===== config.mk =====
export PLATFORM = ihp-sg13g2
export DESIGN_NAME = sigma_cpu
export DESIGN_NICKNAME = d
export VERILOG_FILES = /design/src/rtl/sigma_pkg.sv /design/src/rtl/sigma_cpu.sv
export SDC_FILE = /design/constraint.sdc
export NUM_CORES = 2
export LEC_CHECK = 0
export ABC_CLOCK_PERIOD_IN_PS = 2700
export BUFFER_PORTS_ARGS = -buffer_cell sg13g2_buf_2
export CAP_MARGIN = 20
export CORE_UTILIZATION = 45
export DETAILED_ROUTE_END_ITERATION = 16
export GPL_TIMING_DRIVEN = 0
export SKIP_LAST_GASP = 1
export SYNTH_ARGS = -nofsm -noshare
export SYNTH_HDL_FRONTEND = slang
export SYNTH_SLANG_ARGS = --single-unit

===== constraint.sdc =====
create_clock -name clock -period 2.7 [get_ports clock]
set_input_delay 0.27 -clock clock [delete_from_list [all_inputs] [get_ports clock]]
set_output_delay 0.27 -clock clock [all_outputs]
set_load 0.03 [all_outputs]

===== src/rtl/sigma_pkg.sv =====
// Shared definitions for the Sigma subset core: phase encodings, opcodes
// and instruction field slicing.
package sigma_pkg;

  typedef enum logic [1:0] {
    PCP1 = 2'd0,
    PH1  = 2'd1,
    PH2  = 2'd2,
    PCP2 = 2'd3
  } phase_t;

  localparam logic [6:0] OP_AI   = 7'h20;
  localparam logic [6:0] OP_LI   = 7'h22;
  localparam logic [6:0] OP_WAIT = 7'h2E;
  localparam logic [6:0] OP_AW   = 7'h30;
  localparam logic [6:0] OP_LW   = 7'h32;
  localparam logic [6:0] OP_STW  = 7'h35;
  localparam logic [6:0] OP_BCR  = 7'h68;
  localparam logic [6:0] OP_BCS  = 7'h69;

  // Fields are numbered big-endian: Sigma bit n lives at vector bit 31-n.
  // The indirect bit [0] is never used, so the slices take bits 30:0 only.
  function automatic logic [6:0] f_op(input logic [30:0] w);
    return w[30:24];
  endfunction

  function automatic logic [3:0] f_r(input logic [30:0] w);
    return w[23:20];
  endfunction

  function automatic logic [2:0] f_x(input logic [30:0] w);
    return w[19:17];
  endfunction

  function automatic logic [16:0] f_addr(input logic [30:0] w);
    return w[16:0];
  endfunction

  function automatic logic [31:0] f_imm(input logic [30:0] w);
    return {{12{w[19]}}, w[19:0]};
  endfunction

  // Returns {CC3, CC4}: result strictly positive / negative.
  function automatic logic [1:0] f_cc_sign(input logic [31:0] v);
    return {(~v[31]) & (v != 32'd0), v[31]};
  endfunction

endpackage


===== src/rtl/sigma_cpu.sv =====
// Multi-cycle Sigma subset core: PH1 fetches, PH2 executes, WAIT or an
// unknown opcode parks the core in PCP2 until reset.
module sigma_cpu
  import sigma_pkg::*;
#(
  parameter logic [16:0] RESET_PC = 17'h00000
) (
  input  logic        reset,
  input  logic        clock,
  input  logic [31:0] data_in,
  output logic [16:0] address,
  output logic [31:0] data_out,
  output logic [3:0]  wr_en
);

  phase_t      phase;
  phase_t      phase_nxt_s;
  logic [16:0] p_r;
  logic [16:0] ea_r;
  logic [30:0] ir_r;
  logic [31:0] regs_r [16];
  logic [3:0]  cc_r;
  logic [16:0] address_r;
  logic [31:0] data_out_r;
  logic [3:0]  wr_en_r;

  logic [6:0]  fetch_op_s;
  logic [2:0]  fetch_x_s;
  logic [16:0] fetch_ea_s;
  logic        fetch_mem_s;

  logic [6:0]  exec_op_s;
  logic [3:0]  exec_r_s;
  logic [31:0] rval_s;
  logic [31:0] addend_s;
  logic [32:0] sum_s;
  logic        ovf_s;
  logic [31:0] result_s;
  logic        wr_reg_s;
  logic        branch_s;
  logic        halt_s;
  logic [3:0]  cc_nxt_s;
  logic [16:0] p_nxt_s;

  assign address  = address_r;
  assign data_out = data_out_r;
  assign wr_en    = wr_en_r;

  // Decode the word arriving in PH1 so PH2 outputs can be registered ahead.
  always_comb begin
    fetch_op_s = f_op(data_in[30:0]);
    fetch_x_s  = f_x(data_in[30:0]);
    if (fetch_x_s != 3'd0) begin
      fetch_ea_s = f_addr(data_in[30:0]) + regs_r[{1'b0, fetch_x_s}][16:0];
    end else begin
      fetch_ea_s = f_addr(data_in[30:0]);
    end
    if ((fetch_op_s == OP_LW) || (fetch_op_s == OP_AW) || (fetch_op_s == OP_STW)) begin
      fetch_mem_s = 1'b1;
    end else begin
      fetch_mem_s = 1'b0;
    end
  end

  // Execute-stage datapath: adder, result select, CC update and branch test.
  always_comb begin
    exec_op_s = f_op(ir_r);
    exec_r_s  = f_r(ir_r);
    rval_s    = regs_r[exec_r_s];
    if (exec_op_s == OP_AW) begin
      addend_s = data_in;
    end else begin
      addend_s = f_imm(ir_r);
    end
    sum_s    = {1'b0, rval_s} + {1'b0, addend_s};
    ovf_s    = (rval_s[31] == addend_s[31]) && (sum_s[31] != rval_s[31]);
    result_s = sum_s[31:0];
    wr_reg_s = 1'b0;
    branch_s = 1'b0;
    halt_s   = 1'b0;
    cc_nxt_s = cc_r;
    case (exec_op_s)
      OP_LI: begin
        result_s      = f_imm(ir_r);
        wr_reg_s      = 1'b1;
        cc_nxt_s[1:0] = f_cc_sign(f_imm(ir_r));
      end
      OP_LW: begin
        result_s      = data_in;
        wr_reg_s      = 1'b1;
        cc_nxt_s[1:0] = f_cc_sign(data_in);
      end
      OP_AI, OP_AW: begin
        wr_reg_s = 1'b1;
        cc_nxt_s = {sum_s[32], ovf_s, f_cc_sign(sum_s[31:0])};
      end
      OP_STW:  wr_reg_s = 1'b0;
      OP_BCR:  branch_s = ((cc_r & exec_r_s) == 4'd0);
      OP_BCS:  branch_s = ((cc_r & exec_r_s) != 4'd0);
      OP_WAIT: halt_s   = 1'b1;
      default: halt_s   = 1'b1;
    endcase
    if (branch_s) begin
      p_nxt_s = ea_r;
    end else begin
      p_nxt_s = p_r;
    end
  end

  // Phase sequencing.
  always_comb begin
    phase_nxt_s = phase;
    case (phase)
      PCP1: phase_nxt_s = PH1;
      PH1:  phase_nxt_s = PH2;
      PH2: begin
        if (halt_s) begin
          phase_nxt_s = PCP2;
        end else begin
          phase_nxt_s = PH1;
        end
      end
      PCP2:    phase_nxt_s = PCP2;
      default: phase_nxt_s = PCP1;
    endcase
  end

  // Phase register.
  always_ff @(posedge clock or negedge reset) begin
    if (!reset) begin
      phase <= PCP1;
    end else begin
      phase <= phase_nxt_s;
    end
  end

  // Architectural state and registered memory-side outputs.
  always_ff @(posedge clock or negedge reset) begin
    if (!reset) begin
      p_r        <= RESET_PC;
      ea_r       <= 17'd0;
      ir_r       <= 31'd0;
      cc_r       <= 4'd0;
      address_r  <= 17'd0;
      data_out_r <= 32'd0;
      wr_en_r    <= 4'b0000;
      for (int i = 0; i < 16; i++) begin
        regs_r[i] <= 32'd0;
      end
    end else begin
      case (phase)
        PCP1: begin
          address_r  <= p_r;
          data_out_r <= 32'd0;
          wr_en_r    <= 4'b0000;
        end
        PH1: begin
          ir_r <= data_in[30:0];
          p_r  <= p_r + 17'd1;
          ea_r <= fetch_ea_s;
          if (fetch_mem_s) begin
            address_r <= fetch_ea_s;
          end else begin
            address_r <= p_r + 17'd1;
          end
          if (fetch_op_s == OP_STW) begin
            data_out_r <= regs_r[f_r(data_in[30:0])];
            wr_en_r    <= 4'b1111;
          end else begin
            data_out_r <= 32'd0;
            wr_en_r    <= 4'b0000;
          end
        end
        PH2: begin
          if (wr_reg_s) begin
            regs_r[exec_r_s] <= result_s;
          end
          cc_r       <= cc_nxt_s;
          p_r        <= p_nxt_s;
          address_r  <= p_nxt_s;
          data_out_r <= 32'd0;
          wr_en_r    <= 4'b0000;
        end
        PCP2: begin
          address_r  <= p_r;
          data_out_r <= 32'd0;
          wr_en_r    <= 4'b0000;
        end
        default: begin
          wr_en_r <= 4'b0000;
        end
      endcase
    end
  end

endmodule


## Word-level counts from Yosys, hierarchy flattened

Index checks and enable logic that the tools add are counted.

| cells by class | value |
|---|---|
| add/sub/neg operators | 3 |
| magnitude comparators | 4 |
| equality and inequality tests | 15 |
| multiplexer cells | 29 |
| bitwise operators | 10 |
| reductions and logical operators | 21 |

Operator list:

| kind | count |
|---|---|
| bitwise mux 512 bit | 1 |
| binary-select mux 32 bit (select 4 bit) | 3 |
| 2-to-1 mux 32 bit | 7 |
| demux 32 bit (select 4 bit) | 1 |
| case mux 32 bit (2 select lines) | 2 |
| nonzero test 32 bit | 3 |
| 2-to-1 mux 17 bit | 5 |
| == test 7 x 6 -> 1 bit (second input constant) | 8 |
| case mux 17 bit (3 select lines) | 1 |
| case mux 17 bit (2 select lines) | 1 |
| adder 32 x 32 -> 33 bit | 1 |
| adder 17 x 1 -> 17 bit (second input constant) | 1 |
| adder 17 bit | 1 |
| >= comparator 5 bit (second input constant) | 3 |
| == test 7 bit (second input constant) | 2 |
| NOT 4 -> 5 bit | 2 |
| case mux 2 bit (4 select lines) | 1 |
| case mux 4 bit (2 select lines) | 1 |
| OR reduction 7 bit | 1 |
| case mux 2 bit (3 select lines) | 1 |
| AND reduction 2 bit | 3 |
| nonzero test 3 bit | 2 |
| less-than comparator 5 x 1 -> 1 bit (second input constant) | 1 |
| NOT 3 -> 5 bit | 1 |
| 20 further kinds | 29 |

| storage, ports and cells | value |
|---|---|
| flip-flop bits (word level) | 636 |
| output and inout bits | 53 |
| word-level logic and storage cells | 107 |

## Depth between registers and ports, before layout

| logic depth | value |
|---|---|
| word-level depth | 8 |
| mapped depth | 24 |

## Least setup slack after synthesis

OpenSTA, ideal clock, no wires.

| path | value |
|---|---|
| kind | flip-flop to flip-flop |
| from | register ir_r[20] |
| to | register regs_r[414] (netlist bit) |
| setup time | 131 ps |
| data arrival time | 2727 ps |
| setup slack | -157 ps |
| stages on the path, launching flop included | 22 |
| clock period less this slack | 2857 ps |
| cells stage by stage | dfrbpq_1 buf_4 buf_8 buf_8 buf_8 buf_16 buf_8 buf_8 buf_4 mux4_1 mux4_1 buf_1 xor2_1 and2_1 and4_1 a221oi_1 o21ai_1 xor2_1 o21ai_1 buf_8 buf_16 o21ai_1 |

| on the way | value |
|---|---|
| longest elaborated chain between the ends | 7 |
| elaborated cells on any way between the ends | 12 |
| those cells by class | 1 x add/sub; 2 x order compare; 7 x mux; 1 x bitwise; 1 x reduce/logical |

Ends and longest elaborated chain:

| element | line | source |
|---|---|---|
| start, declared | sigma_cpu.sv:20 | `logic [30:0] ir_r;` |
| start signal, assigned | sigma_cpu.sv:158 | `ir_r <= data_in[30:0];` |
| NOT 4 -> 5 bit (implied by the code) * | sigma_cpu.sv:69, sigma_cpu.sv:176 |  |
| binary-select mux 32 bit (select 4 bit) | sigma_cpu.sv:69 | `rval_s = regs_r[exec_r_s];` |
| 2-to-1 mux 32 bit (implied by the code) (2 in series) | sigma_cpu.sv:69 |  |
| adder 32 x 32 -> 33 bit | sigma_cpu.sv:75 | `sum_s = {1'b0, rval_s} + {1'b0, addend_s};` |
| case mux 32 bit (2 select lines) | sigma_cpu.sv:82 | `case (exec_op_s)` |
| bitwise mux 512 bit * | sigma_cpu.sv:176 | `regs_r[exec_r_s] <= result_s;` |
| end signal, assigned by index | sigma_cpu.sv:176 |  |
| end, declared | sigma_cpu.sv:21 | `logic [31:0] regs_r [16];` |

Mark *: on every way between the ends. The rest lies on a longest branch, timed or not. The select of a mux whose other input is x is not followed.
A chain may end at the register's enable or synchronous reset.

## Final worst setup path

| path | value |
|---|---|
| from | register ir_r[20] |
| to | register cc_r[1] |

| on the way | value |
|---|---|
| longest elaborated chain between the ends | 8 |
| elaborated cells on any way between the ends | 9 |
| those cells by class | 1 x add/sub; 4 x mux; 3 x bitwise; 1 x reduce/logical |

Ends and longest elaborated chain:

| element | line | source |
|---|---|---|
| NOT 4 -> 5 bit (implied by the code) * | sigma_cpu.sv:69 |  |
| binary-select mux 32 bit (select 4 bit) * | sigma_cpu.sv:69 |  |
| 2-to-1 mux 32 bit (implied by the code) * (2 in series) | sigma_cpu.sv:69 |  |
| adder 32 x 32 -> 33 bit * | sigma_cpu.sv:75 |  |
| nonzero test 32 bit or NOT 1 bit (tied branches) | sigma_pkg.sv:45 | `return {(~v[31]) & (v != 32'd0), v[31]};` |
| bitwise AND 1 bit * | sigma_pkg.sv:45 |  |
| case mux 2 bit (3 select lines) * | sigma_cpu.sv:82 |  |
| end signal, assigned | sigma_cpu.sv:178 | `cc_r <= cc_nxt_s;` |
| end, declared | sigma_cpu.sv:22 | `logic [3:0] cc_r;` |

Marks and branches as above.

==> run_results.csv <==
group,metric,value,unit
status,outcome,"finished, violations left",
status,violations,"max-fanout violations, negative setup slack",
power_and_ir_drop,power.share.clock,0.359,
finish,mostFrequentLayoutCells,"796 x buf_1, 698 x nand2_1, 662 x o21ai_1",
hold_path,min_path_type,"in2reg",
critical_path,slowest_stage,"a221oi_1",
yosys,synth_nets,3787,
die,ios,87,
timing,finalCritPeriodShare,1.29,
timing,drv_fanout,1,
clocking,clock-sinks,633,
die,coreArea,0.152,mm²
timing,tightest_slew,645,ps
power_and_ir_drop,irDropWorstVdd,8.39,mV
critical_path,crit_path_start_kind,"flip-flop",
clocking,cts-root-buf,"buf_16",
global_routing,overflow,0,
clocking,clk_latency,350,ps
power_and_ir_drop,pwr-share-seq,0.508,
critical_path,arrival,3720,ps
yosys,synth_cell_types,38,
timing,skew,13.7,ps
routing,wl,219,mm
power_and_ir_drop,swShare,0.192,
routing,num_vias,36000,
critical_path,critPathKind,"reg2reg",
timing,finalSetupTns,-231930,ps
global_routing,antenna_found_initial,0,
global_routing,grt_max_degree,17,
power_and_ir_drop,pwr-share-comb,0.133,
routing,drcViolationCount,0,
clocking,cts_tree,"built",
routing,viasPerCell,7.80,
global_routing,grt_use_total,0.150,
timing,hold_slack,210,ps
placed_design,io_buffers,55,
yosys,ys_ff_latch,633,
yosys,syn_inst,3753,
power_and_ir_drop,p_int,0.0185,W
die,core.rowCount,103,
yosys,yosys_warnings,1,
yosys,syn-cell-area,0.0688,mm²
routing,ant_nets,0,
placed_design,post-place-cells,4212,
timing,setup_viol,509,
placed_design,dp_slack,-4700,ps
die,die-width,426,µm
yosys,yosysSeqAreaShare,0.451,
placed_design,gp_congestion,0.505,
power_and_ir_drop,p_leak,5000,nW
routing,drtIter0Drc,3705,
clocking,numCtsBuffers,97,
global_routing,grt_pass1_wl,300,mm
critical_path,cpPeakStageDelay,260,ps
finish,fin_nets,4646,
global_routing,grt_pass1_vias,33500,
die,tap_cells,0,
finish,instances_no_fill,4612,
routing,drt_first_pass_iters,5,
finish,areaGrowthSynthToFinish,22.2,%
finish,antenna_cells,0,
timing,relSlewSlack,0.743,
clocking,clkSlewWorstSetupHoldPaths,30,ps
critical_path,crit_top_cell,"buf_16",
die,die_y,426,µm
timing,fin_ws,-788,ps
critical_path,crit_fanout,7,
finish,final_common_cell,"buf_1",
routing,wl_per_cell,47.5,µm
critical_path,reg2reg_setup_slack,-790,ps
finish,drive_above_1_share,0.140,
critical_path,end_kind,"flip-flop",
timing,max_freq,287,MHz
timing,slew_violations,0,
clocking,h-tree-depth,4,
clocking,clockBufferDepth,3,
timing,period_needed,3490,ps
die,start_util,0.452,
power_and_ir_drop,switchingPower,0.00442,W
power_and_ir_drop,power.density,273,mW/mm²
critical_path,worstPathRequired,2930,ps
timing,hold_viol,0,
timing,grt_setup_unrepaired,"yes",
yosys,avgSynthCellArea,18.3,µm²
run,cap_violations,0,
placed_design,dp_hpwl,165,mm
die,dieArea,0.181,mm²
per-stage QoR:
stage                     area [µm²]  power [W]   util
after floorplan                69000     0.0132      -
after global placement         69500     0.0141  0.457
after detailed placement       72500     0.0140  0.476
after CTS                      81900     0.0226  0.538
after global routing           84100     0.0233  0.553
final                          84100     0.0230  0.553
power groups by stage:
stage / logic, W / registers, W / clock network [W]
after floorplan: 0.00145 / 0.0118 / 0
after global placement: 0.00203 / 0.0121 / 0
after detailed placement: 0.00222 / 0.0118 / 0
after CTS: 0.00274 / 0.0117 / 0.00816
after global routing: 0.00314 / 0.0117 / 0.00851
final: 0.00304 / 0.0117 / 0.00825
cell usage after synthesis:
master / n / area (µm²)
nor4_2: 1 / 21.8
o21ai_1: 662 / 6010
buf_4: 28 / 406
a21oi_2: 2 / 29.0
nor3_2: 1 / 16.3
nor3_1: 42 / 381
nor2b_1: 14 / 127
nand2_1: 708 / 5140
a21o_1: 26 / 330
mux2_1: 120 / 2180
dfrbpq_1: 633 / 31000
or3_1: 7 / 88.9
buf_16: 3 / 136
and2_1: 41 / 372
nor2_2: 1 / 10.9
buf_1: 375 / 2720
a22oi_1: 36 / 391
or2_1: 38 / 345
mux4_1: 318 / 12100
and3_1: 6 / 76.2
nor4_1: 19 / 207
mux2_2: 2 / 39.9
nand3b_1: 13 / 165
and4_1: 8 / 116
nand2b_1: 61 / 553
a21oi_1: 154 / 1400
a221oi_1: 20 / 290
nand2_2: 1 / 10.9
nand3_1: 42 / 381
buf_8: 15 / 354
xor2_1: 40 / 581
buf_2: 55 / 499
nor2b_2: 1 / 12.7
nor2_1: 148 / 1070
or4_1: 6 / 87.1
inv_1: 39 / 212
nand4_1: 15 / 163
xnor2_1: 52 / 755
path summary, 6_finish.rpt:
| kind | startpoint | end | cells past startpoint |
|---|---|---|---|
| worst max-delay path | ir_r[20]$_DFFE_PN0P_ | cc_r[1]$_DFFE_PN0P_ | 29 |
| worst min-delay path | data_in[7] | ea_r[7]$_DFFE_PN0P_ | 3 |
| worst max register to register | ir_r[20]$_DFFE_PN0P_ | cc_r[1]$_DFFE_PN0P_ | 29 |
| worst min register to register | ea_r[4]$_DFFE_PN0P_ | ea_r[4]$_DFFE_PN0P_ | 2 |
| max in group asynchronous | reset | regs_r[186]$_DFFE_PN0P_ | 7 |
| min in group asynchronous | reset | regs_r[60]$_DFFE_PN0P_ | 3 |
registers in the layout, indices dropped and copies added (netlist names):
signal	count
regs_r	512
data_out	32
ir_r	31
address	17
ea_r	17
p_r	17
cc_r	4
phase	2
wr_en	1
repair_timing:
| item | 4_1_cts | 5_1_grt |
|---|---|---|
| pin swaps | 70 | 131 |
| resized for setup | 503 | 210 |
| endpoints found under the setup margin | 571 | 560 |
| hold buffers | 0 | 0 |
| setup buffers | 223 | 137 |
cell type report:
type | count | area (µm²)
clock inverters | 1 | 5.44
flip-flops and latches | 633 | 31000
inverters | 39 | 216
multi-input cells | 2605 | 33800
fillers | 7836 | 68000
plain buffers | 428 | 5090
clock buffers | 98 | 4450
repair buffers | 808 | 9460
cell families after synthesis:
| logic type | share of synthesized area |
|---|---|
| AO/OA/AOI/OAI | 0.123 |
| XOR/XNOR | 0.0194 |
| buffers and inverters | 0.0629 |
| multiplexers | 0.208 |
| flip-flops | 0.451 |
| AND/OR/NAND/NOR | 0.136 |
routing by layer:
layer   wire (µm)  GRT usage
Metal2      96500      0.345
Metal3      97400      0.240
Metal4      22700     0.0191
Metal5       2310    0.00491
worst max-delay path: cells and delay by family (launching register included):
family                    cells  cell delay (ps)
DFF                           1              190
AOI/OAI and AO/OA             4              480
buffers and inverters        15             1180
and+or+nand+nor               6              770
xor gates and xnor gates      2              310
muxes                         2              440
(Power assumes the default switching activity.)
